===== config.mk =====
export PLATFORM = asap7
export DESIGN_NAME = legv8_multicycle_ctrl_flat
export DESIGN_NICKNAME = d
export VERILOG_FILES = /design/src/rtl/legv8_multicycle_ctrl_if.sv /design/src/rtl/legv8_multicycle_ctrl.sv /design/src/flat_wrapper.sv
export SDC_FILE = /design/constraint.sdc
export NUM_CORES = 1
export LEC_CHECK = 0
export ABC_AREA = 1
export BUFFER_PORTS_ARGS = -buffer_cell BUFx2_ASAP7_75t_R
export CAP_MARGIN = 30
export CELL_PAD_IN_SITES_DETAIL_PLACEMENT = 1
export CELL_PAD_IN_SITES_GLOBAL_PLACEMENT = 1
export CORE_UTILIZATION = 40
export CORNER = BC
export DETAILED_ROUTE_END_ITERATION = 16
export PLACE_DENSITY = 0.84
export SKIP_LAST_GASP = 1
export SLEW_MARGIN = 20
export SYNTH_ARGS = -nofsm -noshare
export SYNTH_HDL_FRONTEND = slang
export SYNTH_SLANG_ARGS = --single-unit

===== constraint.sdc =====
# times in ps, capacitances in fF
create_clock -name clk -period 208 [get_ports clk]
set_input_delay 10.4 -clock clk [delete_from_list [all_inputs] [get_ports clk]]
set_output_delay 10.4 -clock clk [all_outputs]
set_load 5 [all_outputs]

===== src/rtl/legv8_multicycle_ctrl_if.sv =====
// rtl/legv8_multicycle_ctrl_if.sv - opcode/handshake in, datapath controls out, for the LEGv8 multicycle controller
interface legv8_multicycle_ctrl_if #(
  parameter int CNT_W = 32
);
  logic [10:0]      Op;
  logic             mem_ready;
  logic             PCWrite;
  logic             IRWrite;
  logic             PCSrc;
  logic             Reg2Loc;
  logic             ALUSrcA;
  logic [1:0]       ALUSrcB;
  logic [1:0]       ALUOp;
  logic             MemRead;
  logic             MemWrite;
  logic             MemtoReg;
  logic             RegWrite;
  logic             Branch;
  logic             retire;
  logic             fault;
  logic [CNT_W-1:0] instr_count;

  modport master (
    input  Op, mem_ready,
    output PCWrite, IRWrite, PCSrc, Reg2Loc, ALUSrcA, ALUSrcB, ALUOp,
           MemRead, MemWrite, MemtoReg, RegWrite, Branch, retire, fault, instr_count
  );

  modport slave (
    output Op, mem_ready,
    input  PCWrite, IRWrite, PCSrc, Reg2Loc, ALUSrcA, ALUSrcB, ALUOp,
           MemRead, MemWrite, MemtoReg, RegWrite, Branch, retire, fault, instr_count
  );
endinterface


===== src/rtl/legv8_multicycle_ctrl.sv =====
// rtl/legv8_multicycle_ctrl.sv - LEGv8 multicycle main control FSM with memory watchdog and retire counter
module legv8_multicycle_ctrl #(
  parameter int TIMEOUT = 15,
  parameter int WAIT_W  = 4,
  parameter int CNT_W   = 32
) (
  input  logic                   clk,
  input  logic                   reset,
  legv8_multicycle_ctrl_if.master bus
);

  typedef enum logic [3:0] {
    S_FETCH, S_DECODE, S_MEMADR, S_MEMRD, S_LDWB, S_MEMWR,
    S_EXECR, S_EXECI, S_ALUWB, S_CBZ, S_BR, S_FAULT
  } state_t;

  localparam logic [WAIT_W-1:0] TIMEOUT_CNT = WAIT_W'(TIMEOUT);

  state_t            state, next;
  logic [WAIT_W-1:0] wait_cnt, wait_next;
  logic [CNT_W-1:0]  count;
  logic              waiting;

  logic       pc_write, ir_write, pc_src, reg2loc, alu_src_a;
  logic [1:0] alu_src_b, alu_op;
  logic       mem_read, mem_write, mem_to_reg, reg_write, branch;
  logic       retire_int, fault_int;

  always_ff @(posedge clk) begin
    if (reset) begin
      state    <= S_FETCH;
      wait_cnt <= '0;
      count    <= '0;
    end else begin
      state    <= next;
      wait_cnt <= wait_next;
      if (retire_int) count <= count + 1'b1;
    end
  end

  always_comb begin
    next       = state;
    pc_write   = 1'b0;
    ir_write   = 1'b0;
    pc_src     = 1'b0;
    reg2loc    = 1'b0;
    alu_src_a  = 1'b0;
    alu_src_b  = 2'b00;
    alu_op     = 2'b00;
    mem_read   = 1'b0;
    mem_write  = 1'b0;
    mem_to_reg = 1'b0;
    reg_write  = 1'b0;
    branch     = 1'b0;
    retire_int = 1'b0;
    fault_int  = 1'b0;
    case (state)
      S_FETCH: begin
        mem_read  = 1'b1;
        alu_src_b = 2'b01;
        if (bus.mem_ready) begin
          ir_write = 1'b1;
          pc_write = 1'b1;
          next     = S_DECODE;
        end else if (wait_cnt == TIMEOUT_CNT) begin
          next = S_FAULT;
        end
      end
      S_DECODE: begin
        // ALUOut latches PC+4+imm<<2 here so branch states can use it directly
        alu_src_b = 2'b11;
        casez (bus.Op)
          11'b11111000010,
          11'b11111000000: next = S_MEMADR;
          11'b10110100???: next = S_CBZ;
          11'b000101?????: next = S_BR;
          11'b1001000100?: next = S_EXECI;
          11'b???0101?000: next = S_EXECR;
          default:         next = S_FAULT;
        endcase
      end
      S_MEMADR: begin
        alu_src_a = 1'b1;
        alu_src_b = 2'b10;
        next      = bus.Op[1] ? S_MEMRD : S_MEMWR;
      end
      S_MEMRD: begin
        mem_read = 1'b1;
        if (bus.mem_ready)                next = S_LDWB;
        else if (wait_cnt == TIMEOUT_CNT) next = S_FAULT;
      end
      S_LDWB: begin
        reg_write  = 1'b1;
        mem_to_reg = 1'b1;
        retire_int = 1'b1;
        next       = S_FETCH;
      end
      S_MEMWR: begin
        mem_write = 1'b1;
        reg2loc   = 1'b1;
        if (bus.mem_ready) begin
          retire_int = 1'b1;
          next       = S_FETCH;
        end else if (wait_cnt == TIMEOUT_CNT) begin
          next = S_FAULT;
        end
      end
      S_EXECR: begin
        alu_src_a = 1'b1;
        alu_op    = 2'b10;
        next      = S_ALUWB;
      end
      S_EXECI: begin
        alu_src_a = 1'b1;
        alu_src_b = 2'b10;
        next      = S_ALUWB;
      end
      S_ALUWB: begin
        reg_write  = 1'b1;
        retire_int = 1'b1;
        next       = S_FETCH;
      end
      S_CBZ: begin
        reg2loc    = 1'b1;
        alu_src_a  = 1'b1;
        alu_op     = 2'b01;
        branch     = 1'b1;
        pc_src     = 1'b1;
        retire_int = 1'b1;
        next       = S_FETCH;
      end
      S_BR: begin
        pc_write   = 1'b1;
        pc_src     = 1'b1;
        retire_int = 1'b1;
        next       = S_FETCH;
      end
      S_FAULT: fault_int = 1'b1;
      default: next = S_FAULT;
    endcase
  end

  // Any state change restarts the watchdog, so each memory state gets a fresh budget
  always_comb begin
    waiting = (state == S_FETCH) || (state == S_MEMRD) || (state == S_MEMWR);
    if (next != state)                    wait_next = '0;
    else if (waiting && !bus.mem_ready)   wait_next = wait_cnt + 1'b1;
    else                                  wait_next = wait_cnt;
  end

  assign {bus.PCWrite, bus.IRWrite, bus.PCSrc, bus.Reg2Loc, bus.ALUSrcA, bus.ALUSrcB,
          bus.ALUOp, bus.MemRead, bus.MemWrite, bus.MemtoReg, bus.RegWrite, bus.Branch,
          bus.retire, bus.fault} =
    reset ? 16'd0 :
            {pc_write, ir_write, pc_src, reg2loc, alu_src_a, alu_src_b,
             alu_op, mem_read, mem_write, mem_to_reg, reg_write, branch,
             retire_int, fault_int};

  assign bus.instr_count = reset ? '0 : count;

endmodule


===== src/flat_wrapper.sv =====
// flat-port wrapper written by rule: the top's interface ports become plain ports
module legv8_multicycle_ctrl_flat 
#(
  parameter int TIMEOUT = 15,
  parameter int WAIT_W  = 4,
  parameter int CNT_W   = 32
)
  (clk, reset, bus_Op, bus_mem_ready, bus_PCWrite, bus_IRWrite, bus_PCSrc, bus_Reg2Loc, bus_ALUSrcA, bus_ALUSrcB, bus_ALUOp, bus_MemRead, bus_MemWrite, bus_MemtoReg, bus_RegWrite, bus_Branch, bus_retire, bus_fault, bus_instr_count);
  legv8_multicycle_ctrl_if #(.CNT_W(CNT_W)) bus_i ();
  input  logic clk;
  input  logic reset;
  input wire logic [$bits(bus_i.Op)-1:0] bus_Op;
  input wire logic [$bits(bus_i.mem_ready)-1:0] bus_mem_ready;
  output wire logic [$bits(bus_i.PCWrite)-1:0] bus_PCWrite;
  output wire logic [$bits(bus_i.IRWrite)-1:0] bus_IRWrite;
  output wire logic [$bits(bus_i.PCSrc)-1:0] bus_PCSrc;
  output wire logic [$bits(bus_i.Reg2Loc)-1:0] bus_Reg2Loc;
  output wire logic [$bits(bus_i.ALUSrcA)-1:0] bus_ALUSrcA;
  output wire logic [$bits(bus_i.ALUSrcB)-1:0] bus_ALUSrcB;
  output wire logic [$bits(bus_i.ALUOp)-1:0] bus_ALUOp;
  output wire logic [$bits(bus_i.MemRead)-1:0] bus_MemRead;
  output wire logic [$bits(bus_i.MemWrite)-1:0] bus_MemWrite;
  output wire logic [$bits(bus_i.MemtoReg)-1:0] bus_MemtoReg;
  output wire logic [$bits(bus_i.RegWrite)-1:0] bus_RegWrite;
  output wire logic [$bits(bus_i.Branch)-1:0] bus_Branch;
  output wire logic [$bits(bus_i.retire)-1:0] bus_retire;
  output wire logic [$bits(bus_i.fault)-1:0] bus_fault;
  output wire logic [$bits(bus_i.instr_count)-1:0] bus_instr_count;
  assign bus_i.Op = bus_Op;
  assign bus_i.mem_ready = bus_mem_ready;
  assign bus_PCWrite = bus_i.PCWrite;
  assign bus_IRWrite = bus_i.IRWrite;
  assign bus_PCSrc = bus_i.PCSrc;
  assign bus_Reg2Loc = bus_i.Reg2Loc;
  assign bus_ALUSrcA = bus_i.ALUSrcA;
  assign bus_ALUSrcB = bus_i.ALUSrcB;
  assign bus_ALUOp = bus_i.ALUOp;
  assign bus_MemRead = bus_i.MemRead;
  assign bus_MemWrite = bus_i.MemWrite;
  assign bus_MemtoReg = bus_i.MemtoReg;
  assign bus_RegWrite = bus_i.RegWrite;
  assign bus_Branch = bus_i.Branch;
  assign bus_retire = bus_i.retire;
  assign bus_fault = bus_i.fault;
  assign bus_instr_count = bus_i.instr_count;
  legv8_multicycle_ctrl #(.TIMEOUT(TIMEOUT), .WAIT_W(WAIT_W), .CNT_W(CNT_W)) u_core (.clk(clk), .reset(reset), .bus(bus_i));
endmodule

==> run metrics, run 1 <==
Levels on crit path 12; vias in the first global route 3,981; critical-path maximum fanout 6; Ys Warns 1; clk slew on worst S/H paths 17 ps; die area around 170 µm²; sw frac 41.1%; Slew @ Worst Pin 148 ps; critical path's top delay family simple AND/OR/NAND/NOR gates; DRT iter0 DRCs 43; Mean Syn Cell Area 0.112 µm²; largest net degree at the start of global routing between 50 and 60; Worst EP required between 200 and 250 ps; share of cells above drive strength 1 42.9%; CTS Buf Count 5; Routed Antenna Nets 0; CTS tree done; Max Slew Vio Count 0; R2R Path Start u_core.state[1]; P_leak 43.6 nW; Total GRT Usage under 10%; Critical Setup Path Class flop to flop; Min-Delay Endpoint u_core.state[0]; pwr dens 22,500 nW/µm²; CTS sink cnt 40; Critical Path Sink Type flop; core box area 117 µm²; outcome finished, violations left; H-tree depth 2; Design Area, Final 62.4 µm²; Clock Power Share 14.0%; Reg2Reg Depth 12; Synth Register Bits 40; CP peak stage delay between 40 and 50 ps; diode count 0; min-delay worst type primary input to flop; Post-Route Skew between 2 and 3 ps; # setup viols final 25; hold violation total from the final report 0; Post-Route WL 1.19 mm; commonest non-fill, non-tap cell in the layout NOR2x1; max frequency 4500 MHz; Root Buffer BUFx4; CTS hold repair buffers 0; # nets final 566; Max IR drop VDD 6190 µV; vias per cell 6.17; hold path startpoint reset; synthesized net count 436; sequential power share 23.8%; vias after detailed routing 3,902; Clk Latency, worst-skew pair 43 ps; RSZ-0062 raised after global routing yes; initial core utilization roughly 40%; Area Growth Syn to Fin 31.4%; violated checks setup timing; setup_tns -172 ps; GPL Wtd Cong 0.519; Worst slew margin between 50% and 60%; Ports 62; CP Launch Type flop; first-pass GRT wire length 1.82 mm; fin crit period roughly 220 ps; HPWL Detailed 861 µm; grt total ovfl 0; Placed Area a little under 60 µm²; CP Data Arrival Time 252 ps; Crit-path slowest cell DFFHQNx1; Logic pwr share 62.3%; Avg WL per Cell 1.88 µm; Int Power 0.825 mW; Die Wd 12.9 µm; sequential area share after synthesis 24.6%; commonest non-fill, non-tap cells in the layout NOR2x1 (82), BUFx3 (73), BUFx2 (55); Max Cap Violations 0; period utilization 107%; Bufs on Longest Clock Path 2; Synth Instances 422; FP Rows 40; Port Buffer Count 61; Pre-antenna DRT Iters 3; Die Ht 12.9 µm; Mapped Area 47.5 µm²; WHS 1.52 ps; worst setup margin -14.0 ps; flop2flop setup slack -14 ps; hold path cells 3; Distinct cells, synth 33; Switch Pwr 0.576 mW; crit-path cells BUFx6f -> INVx3 -> NAND2x2 -> AO21x1 -> NAND2x1 -> NOR2x2 -> BUFx6f -> NOR3x2 -> NAND2x2 -> NOR2x1 -> BUFx3 -> AOI211x1; Crit path buffers/inverters 4; r2r endpoint u_core.count[15]; detailed-route DRC error count 0
## tightest hold or removal path: stages
cell	delay [ps]
BUFx2	12
BUFx6f	22
AOI21x1	10
## area by class of cell
cell class                 count  area (µm²)
fill                         880        54.9
multi-input combinational    305        32.6
timing repair buffer         138        11.9
sequential                    40        11.7
inverter                      62        2.97
tap                           80        2.33
clock buffer                   7       0.816
## metrics by stage
step | setup slack [ps] | total power, mW | utilization [%] | cells
finish | -14.0 | 1.40 | 53.2 | 632
global route | -21.2 | 1.44 | 53.2 | 632
CTS | -10.0 | 1.34 | 51.4 | 620
detailed placement | -5.06 | 1.07 | 49.5 | 601
global placement | -0.976 | 1.06 | 49.5 | 601
floorplan | -16.7 | 0.867 | - | 422
## registers in the layout, indices dropped and copies added, names as in the netlist
name / count
u_core.wait_cnt: 4
u_core.state: 4
u_core.count: 32
## layer usage
| layer | routed length [µm] | GRT usage [%] | part of all wire [%] |
|---|---|---|---|
| M4 | 72 | 2.04 | 6.1 |
| M5 | 35 | 1.66 | 2.9 |
| M7 | 0 | 0 | 0 |
| M2 | 436 | 17.4 | 37 |
| M6 | 0 | 0 | 0 |
| M3 | 644 | 18.7 | 54 |
## power groups by stage
stage / Sequential [mW] / Combinational [mW] / Clock, mW
after detailed placement: 0.343 / 0.728 / 0
after floorplan: 0.343 / 0.524 / 0
after global routing: 0.333 / 0.903 / 0.205
after global placement: 0.343 / 0.718 / 0
after CTS: 0.334 / 0.807 / 0.195
final: 0.333 / 0.872 / 0.196
## cell usage after synthesis
cell | count | area share (%)
NAND2x1 | 39 | 7.2
AND2x2 | 26 | 4.8
AND3x1 | 26 | 4.8
AND2x4 | 1 | 0.31
INVx2 | 6 | 0.74
INVx1 | 53 | 4.9
INVx3 | 2 | 0.31
AOI211x1 | 4 | 1.5
OA22x2 | 1 | 0.31
AOI21x1 | 30 | 7.4
NAND2x2 | 5 | 1.5
AND4x1 | 6 | 1.3
OA21x2 | 14 | 3.0
DFFHQNx1 | 40 | 25
OR2x2 | 5 | 0.92
AO22x1 | 2 | 0.55
INVx4 | 1 | 0.18
OAI21x1 | 13 | 3.2
NAND3x1 | 7 | 2.4
BUFx12f | 1 | 0.55
BUFx6f | 2 | 0.61
NOR3x2 | 1 | 0.61
AO21x2 | 1 | 0.22
XOR2x1 | 1 | 0.37
NAND3x2 | 1 | 0.61
NOR3x1 | 9 | 3.0
NOR2x1 | 86 | 16
NOR2x2 | 4 | 1.2
AO21x1 | 16 | 2.9
BUFx3 | 1 | 0.18
XOR2x2 | 6 | 2.0
OA211x2 | 1 | 0.25
BUFx2 | 11 | 1.7
## how the worst max path moves through the flow
stage | to | start | slack [ps]
6_report | u_core.count[15] | u_core.state[1] | -14
5_1_grt | u_core.count[15] | u_core.state[1] | -21
4_1_cts | u_core.count[15] | u_core.state[2] | -10
3_5_place_dp | u_core.count[9] | u_core.state[0] | -5
3_3_place_gp | u_core.count[17] | u_core.state[0] | -1
2_1_floorplan | u_core.count[23] | u_core.count[0] | -17
## kinds of logic (layout without fill, tap and decap cells)
logic type      Yosys count  in the layout  synth area share (%)
xor+xnor                  7              7                  2.40
simple gates            216            216                  44.5
buf+inv                  77            207                  9.16
flops                    40             40                  24.6
compound gates           82             82                  19.3
## repair_timing
action	in CTS	in global routing
hold endpoints to repair	0	0
resized for setup	14	18
setup buffers	12	12
gates cloned	0	0
setup endpoints to repair	23	37
pin swaps	25	19
Power figures use the tool's default switching activity.
==> run 2: changes to the inputs <==
Settings changed: ABC_AREA 1 to 0, CORE_UTILIZATION 40 to 39.
==> run 2 against run 1 <==
  * The flow still finishes with violations (setup timing)
  * Largest cell class unchanged
  * Highest routed layer unchanged
  * First-iteration DRC count grew 130%
  * Worst setup slack lost 12 ps
  * Power shrank 19%
==> run metrics, run 2 <==
filler cell count 749 (-15%); FP Rows 36 (-10%); period utilization 112% (+5.6 points); Area contributors post-synth DFFHQNx1 (30%), NOR2x1 (11%), NAND2x1 (5.2%), OR3x1 (5.2%), OAI21x1 (5.1%); CP peak stage delay 44 ps (+2 ps); sequential area share after synthesis 30.1% (+5.5 points); Distinct cells, synth 28 (-15%); Mean Syn Cell Area 0.119 µm² (+5.9%); Die Wd 12.0 µm (-7.2%); Max Cap Violations 0 (unchanged); vias in the first global route 3,494 (-12%); Routed Antenna Nets 0 (unchanged); # setup viols final 39 (+56%); CP Data Arrival Time 267 ps (+15 ps); area share of the largest cell type after synthesis 30.1% (+5.5 points); DRT iter0 DRCs 99 (+130%); Levels on crit path 8 (-4); Top cell by count, worst path OR3x1; Synth Instances 325 (-23%); Reg2Reg Depth 8 (-4); Crit path buffers/inverters 1 (-3); Worst slew margin 63.3% (+9.7 points); Post-Route WL 1.21 mm (+1.9%); Top Registers u_core.count: 32 flops, u_core.state: 4 flops, u_core.wait_cnt: 4 flops; pwr dens 20,600 nW/µm² (-8.3%); first-pass GRT wire length 1.69 mm (-7.1%); largest net degree at the start of global routing 37 (-34%); Bufs on Longest Clock Path 2 (unchanged); worst setup margin -25.7 ps (-11.7 ps); WHS 11.1 ps (+9.63 ps); vias per cell 6.70 (+8.5%); fin crit period 234 ps (+11.7 ps); CP Launch Type flop; most common library cells after synthesis NOR2x1 (50), DFFHQNx1 (40), NAND2x1 (23), OR3x1 (23), AND3x1 (21); grt total ovfl 0 (unchanged); HPWL Detailed 743 µm (-14%); max frequency 4280 MHz (-5.0%); largest area contributor in the synthesized netlist DFFHQNx1; Avg WL per Cell 2.21 µm (+18%); async set-or-reset flop fraction in the synthesized netlist 0% (unchanged); count leader, synth NOR2x1; critical-path maximum fanout 6 (unchanged); min-delay worst type primary input to flop; outcome finished, violations left; CTS Buf Count 5 (unchanged); Post-synth top flop DFFHQNx1; clk slew on worst S/H paths 30 ps (+12 ps); P_leak 43.3 nW (-0.55%); violated checks setup timing; Port Buffer Count 61 (unchanged); Root Buffer BUFx2; CTS tree done; hold violation total from the final report 0 (unchanged); Critical Setup Path Class flop to flop; commonest non-fill, non-tap cell in the layout BUFx3; Post-Route Skew 4.57 ps (+1.72 ps); # nets final 488 (-14%); commonest non-fill, non-tap cells in the layout BUFx3 (92), BUFx2 (61), NOR2x1 (49); Clk Latency, worst-skew pair 42 ps (about the same); Ys Warns 1 (unchanged); die area 143 µm² (-14%); Max IR drop VDD 5660 µV (-8.6%); GPL Wtd Cong 0.540 (+4.0%); Ports 62 (unchanged); hold path cells 4 (+1); Total Power 1.13 mW (-19%); Placed Area 50.4 µm² (-13%); Slew @ Worst Pin 117 ps (-30.9 ps); Critical Path Sink Type flop; share of cells above drive strength 1 50.3% (+7.4 points); synthesized net count 339 (-22%); Multi-input gate area 25.2 µm² (-23%); Pre-antenna DRT Iters 2 (-1); H-tree depth 2 (unchanged); crit-path cells OR4x1 -> OR3x1 -> OR3x1 -> AO21x2 -> BUFx6f -> OR3x1 -> XOR2x2 -> AND2x2; Worst EP required 241 ps (+3 ps); critical path's top delay family simple AND/OR/NAND/NOR gates; Total GRT Usage 9.34% (+1.1 points); Design Area, Final 54.9 µm² (-12%); RSZ-0062 raised after global routing yes; Crit-path slowest cell DFFHQNx1; max reg flops 32 (unchanged); CTS sink cnt 40 (unchanged); vias after detailed routing 3,663 (-6.1%); detailed-route DRC error count 0 (unchanged); Reg with most FFs u_core.count; register area 11.7 µm² (+0.13%); Synth Register Bits 40 (unchanged); diode count 0 (unchanged); DP Worst Slack -28.8 ps (-23.8 ps); Max Slew Vio Count 0 (unchanged); Die Ht 12.0 µm (-7.2%); Mapped Area 38.7 µm² (-18%); Area Growth Syn to Fin 41.7%; core box area 96.6 µm² (-18%); initial core utilization 40.1% (-0.39 points)
-- run 2: cells by family after synthesis --
logic type / synth area share (%)
AOI/OAI and AO/OA: 13.2
xor gates and xnor gates: 5.80
buffers and inverters: 6.89
DFF: 30.1
and+or+nand+nor: 44.0
-- run 2: cell type report --
class	instances	share of cell area (%)
multi-input cells	245	45.8
clock buffers	7	1.22
clock inverters	1	0.133
flip-flops and latches	40	21.3
well taps	72	3.83
inverters	20	1.73
repair buffers	162	26.0
-- run 2: stage by stage --
step | util, % | instances | setup TNS, ps
floorplan | - | 325 | -367
global placement | 52.2 | 513 | -314
detailed placement | 52.2 | 513 | -380
CTS | 55.4 | 541 | -227
global route | 56.8 | 547 | -742
finish | 56.8 | 547 | -583
-- run 2: power breakdown --
group	switching [mW]	internal [mW]
sequential	0.0197	0.317
combinational	0.294	0.320
clock	0.105	0.0740
total	0.418	0.712
-- run 2: repair_timing --
item                                    in CTS  in global routing
hold endpoints to repair                     2                  0
gates resized for setup                     19                 24
cloned                                       1                  1
hold buffers                                 3                  0
endpoints found under the setup margin      31                 43
pin swaps                                   23                 28
setup buffers                               16                  8
-- run 2: path summary, 6_finish.rpt --
check	start	to	slack (ps)
min	reset	u_core.state[2]	11
max reg2reg	u_core.count[1]	u_core.count[13]	-26
min reg2reg	u_core.count[30]	u_core.count[30]	53
max	u_core.count[1]	u_core.count[13]	-26
-- run 2: tightest hold or removal path: cells and delay by family --
kind,cells,cell delay [ps]
and+or+nand+nor,1,12
buffers and inverters,3,44
-- run 2: metal layers --
layer	GRT usage [%]	vias to the layer above	wire length, µm
M5	2.14	0	37
M1	-	1424	-
M6	0	0	0
M4	2.53	44	92
M2	19.2	1995	440
M7	0	-	0
M3	21.1	200	641
==> run 3: changes to the inputs <==
Settings changed: RECOVER_POWER from default to 25.
==> run 3 against run 2 <==
  * The run still ends with setup timing unresolved
  * Critical path depth unchanged
  * Routed wire length is 0.25% lower
  * Sequential share of layout area is essentially flat
  * Fmax is essentially flat
  * Critical endpoint unchanged
==> run metrics, run 3 (synthesized netlist as in run 2, its figures left out) <==
outcome finished, violations left; violated checks setup timing; Bufs on Longest Clock Path 2 (unchanged); CP Launch Point u_core.count[1]; Routed Antenna Nets 0 (unchanged); share of cells above drive strength 1 50.3% (unchanged); CTS tree done; filler cell count 751 (+0.27%); register area 11.7 µm² (unchanged); detailed-route DRC error count 0 (unchanged); first-pass GRT wire length 1.69 mm (unchanged); Area Growth Syn to Fin 41.6% (about the same); Worst slew margin 51.0% (-12 points); Post-Route Skew 4.47 ps (-0.107 ps); vias per cell 6.70 (about the same); Pre-antenna DRT Iters 4 (+2); diode count 0 (unchanged); Min-Delay Endpoint u_core.state[2]; Total GRT Usage 9.34% (unchanged); HPWL Detailed 743 µm (unchanged); Root Buffer BUFx2; hold path startpoint reset; commonest non-fill, non-tap cell in the layout BUFx3; Die Wd 12.0 µm (unchanged); # setup viols final 40 (+2.6%); Post-Route WL 1.21 mm (-0.25%); setup_tns -580 ps (+2.57 ps); Worst EP required 241 ps (about the same); Critical Setup Path Class flop to flop; vias in the first global route 3,494 (unchanged); min-delay worst type primary input to flop; core box area 96.6 µm² (unchanged); CP Data Arrival Time 267 ps (about the same); Max Slew Vio Count 0 (unchanged); hold violation total from the final report 0 (unchanged); WL M3 640 µm (-0.16%); fin crit period 234 ps (+0.220 ps); crit-path cells OR4x1 -> OR3x1 -> OR3x1 -> AO21x2 -> BUFx6f -> OR3x1 -> XOR2x2 -> AND2x2; clk slew on worst S/H paths 29 ps (about the same); die area 143 µm² (unchanged); largest net degree at the start of global routing 37 (unchanged); CTS sink cnt 40 (unchanged); initial core utilization 40.1% (unchanged); max frequency 4270 MHz (about the same); M2 wire length 435 µm (-1.1%); FP Rows 36 (unchanged); Top cell by count, worst path OR3x1; max reg flops 32 (unchanged); Max Cap Violations 0 (unchanged); CP Launch Type flop; hold path cells 4 (unchanged); Reg2Reg Depth 8 (unchanged); Top Registers u_core.count: 32 flops, u_core.state: 4 flops, u_core.wait_cnt: 4 flops; R2R Path Start u_core.count[1]; Multi-input gate area 25.2 µm² (unchanged); WL M4 95 µm (+3.3%); vias after detailed routing 3,665 (+0.055%); Port Buffer Count 61 (unchanged); Slew @ Worst Pin 157 ps (+39.3 ps); commonest non-fill, non-tap cells in the layout BUFx3 (90), BUFx2 (63), NOR2x1 (49); Ports 62 (unchanged); Max IR drop VDD 5650 µV (-0.16%); DRT iter0 DRCs 91 (-8.1%); RSZ-0062 raised after global routing yes; H-tree depth 2 (unchanged); grt total ovfl 0 (unchanged); flop2flop setup slack -26 ps (about the same); worst setup margin -25.9 ps (-0.220 ps); P_leak 43.3 nW (-0.17%); Crit-path slowest cell DFFHQNx1; CTS Buf Count 5 (unchanged); period utilization 112% (about the same); Avg WL per Cell 2.21 µm (-0.25%); CP peak stage delay 44 ps (about the same); Die Ht 12.0 µm (unchanged); Critical Path Sink Type flop; Reg with most FFs u_core.count; r2r endpoint u_core.count[13]; pwr dens 20,600 nW/µm² (about the same); GPL Wtd Cong 0.540 (unchanged); utilization after layout 56.8% (about the same); Clk Latency, worst-skew pair 42 ps (about the same); critical-path maximum fanout 6 (unchanged); # nets final 488 (unchanged)
==> run 3: worst max path at each step <==
stage                             to  slack, ps  cells past startpoint
floorplan           u_core.count[14]        -30                      9
global placement    u_core.count[13]        -26                      8
detailed placement  u_core.count[13]        -29                      8
CTS                 u_core.count[27]        -16                      8
global route        u_core.count[27]        -29                      8
finish              u_core.count[13]        -26                      8
==> run 3: final cells by class <==
type | count | share of cell area, %
sequential | 40 | 21.3
timing repair buffer | 162 | 25.9
multi-input combinational | 245 | 45.9
inverter | 20 | 1.73
clock buffer | 7 | 1.22
tap | 72 | 3.83
clock inverter | 1 | 0.133
==> run 3: metrics by stage <==
step / cell area, µm² / total power, mW / hold WS, ps / cells / setup slack [ps]
global placement: 50.4 / 0.875 / 31.8 / 513 / -25.7
global route: 54.9 / 1.15 / 11.2 / 547 / -29.4
floorplan: 39.0 / 0.716 / 35.1 / 325 / -29.6
CTS: 53.5 / 1.08 / 11.0 / 541 / -16.1
detailed placement: 50.4 / 0.884 / 32.0 / 513 / -28.8
finish: 54.9 / 1.13 / 10.9 / 547 / -25.9
==> run 3: worst max-delay path, delay by kind of cell (launching register included) <==
family                    cells  cell delay (ps)
xor gates and xnor gates      1               25
DFF                           1               44
buffers and inverters         1               16
AOI/OAI and AO/OA             1               25
and+or+nand+nor               5              113
==> run 3: metal layers <==
layer	share of wire [%]	vias up	track usage, %
M5	3.0	0	2.14
M1	-	1424	-
M6	0	0	0
M7	0	-	0
M3	53	210	21.1
M2	36	1990	19.2
M4	7.9	41	2.53
==> run 3: power by group <==
group	internal, mW	total, mW	switching, mW	leakage (nW)
clock network	0.0740	0.178	0.104	0.538
logic	0.320	0.614	0.293	36.0
registers	0.317	0.337	0.0198	6.67
==> run 3: timing repair <==
item,in CTS,in global routing
hold buffers,3,0
gates resized for setup,19,24
gates cloned,1,1
pin swaps,23,28
setup buffers,16,8
hold endpoints to repair,2,0
setup endpoints to repair,31,43
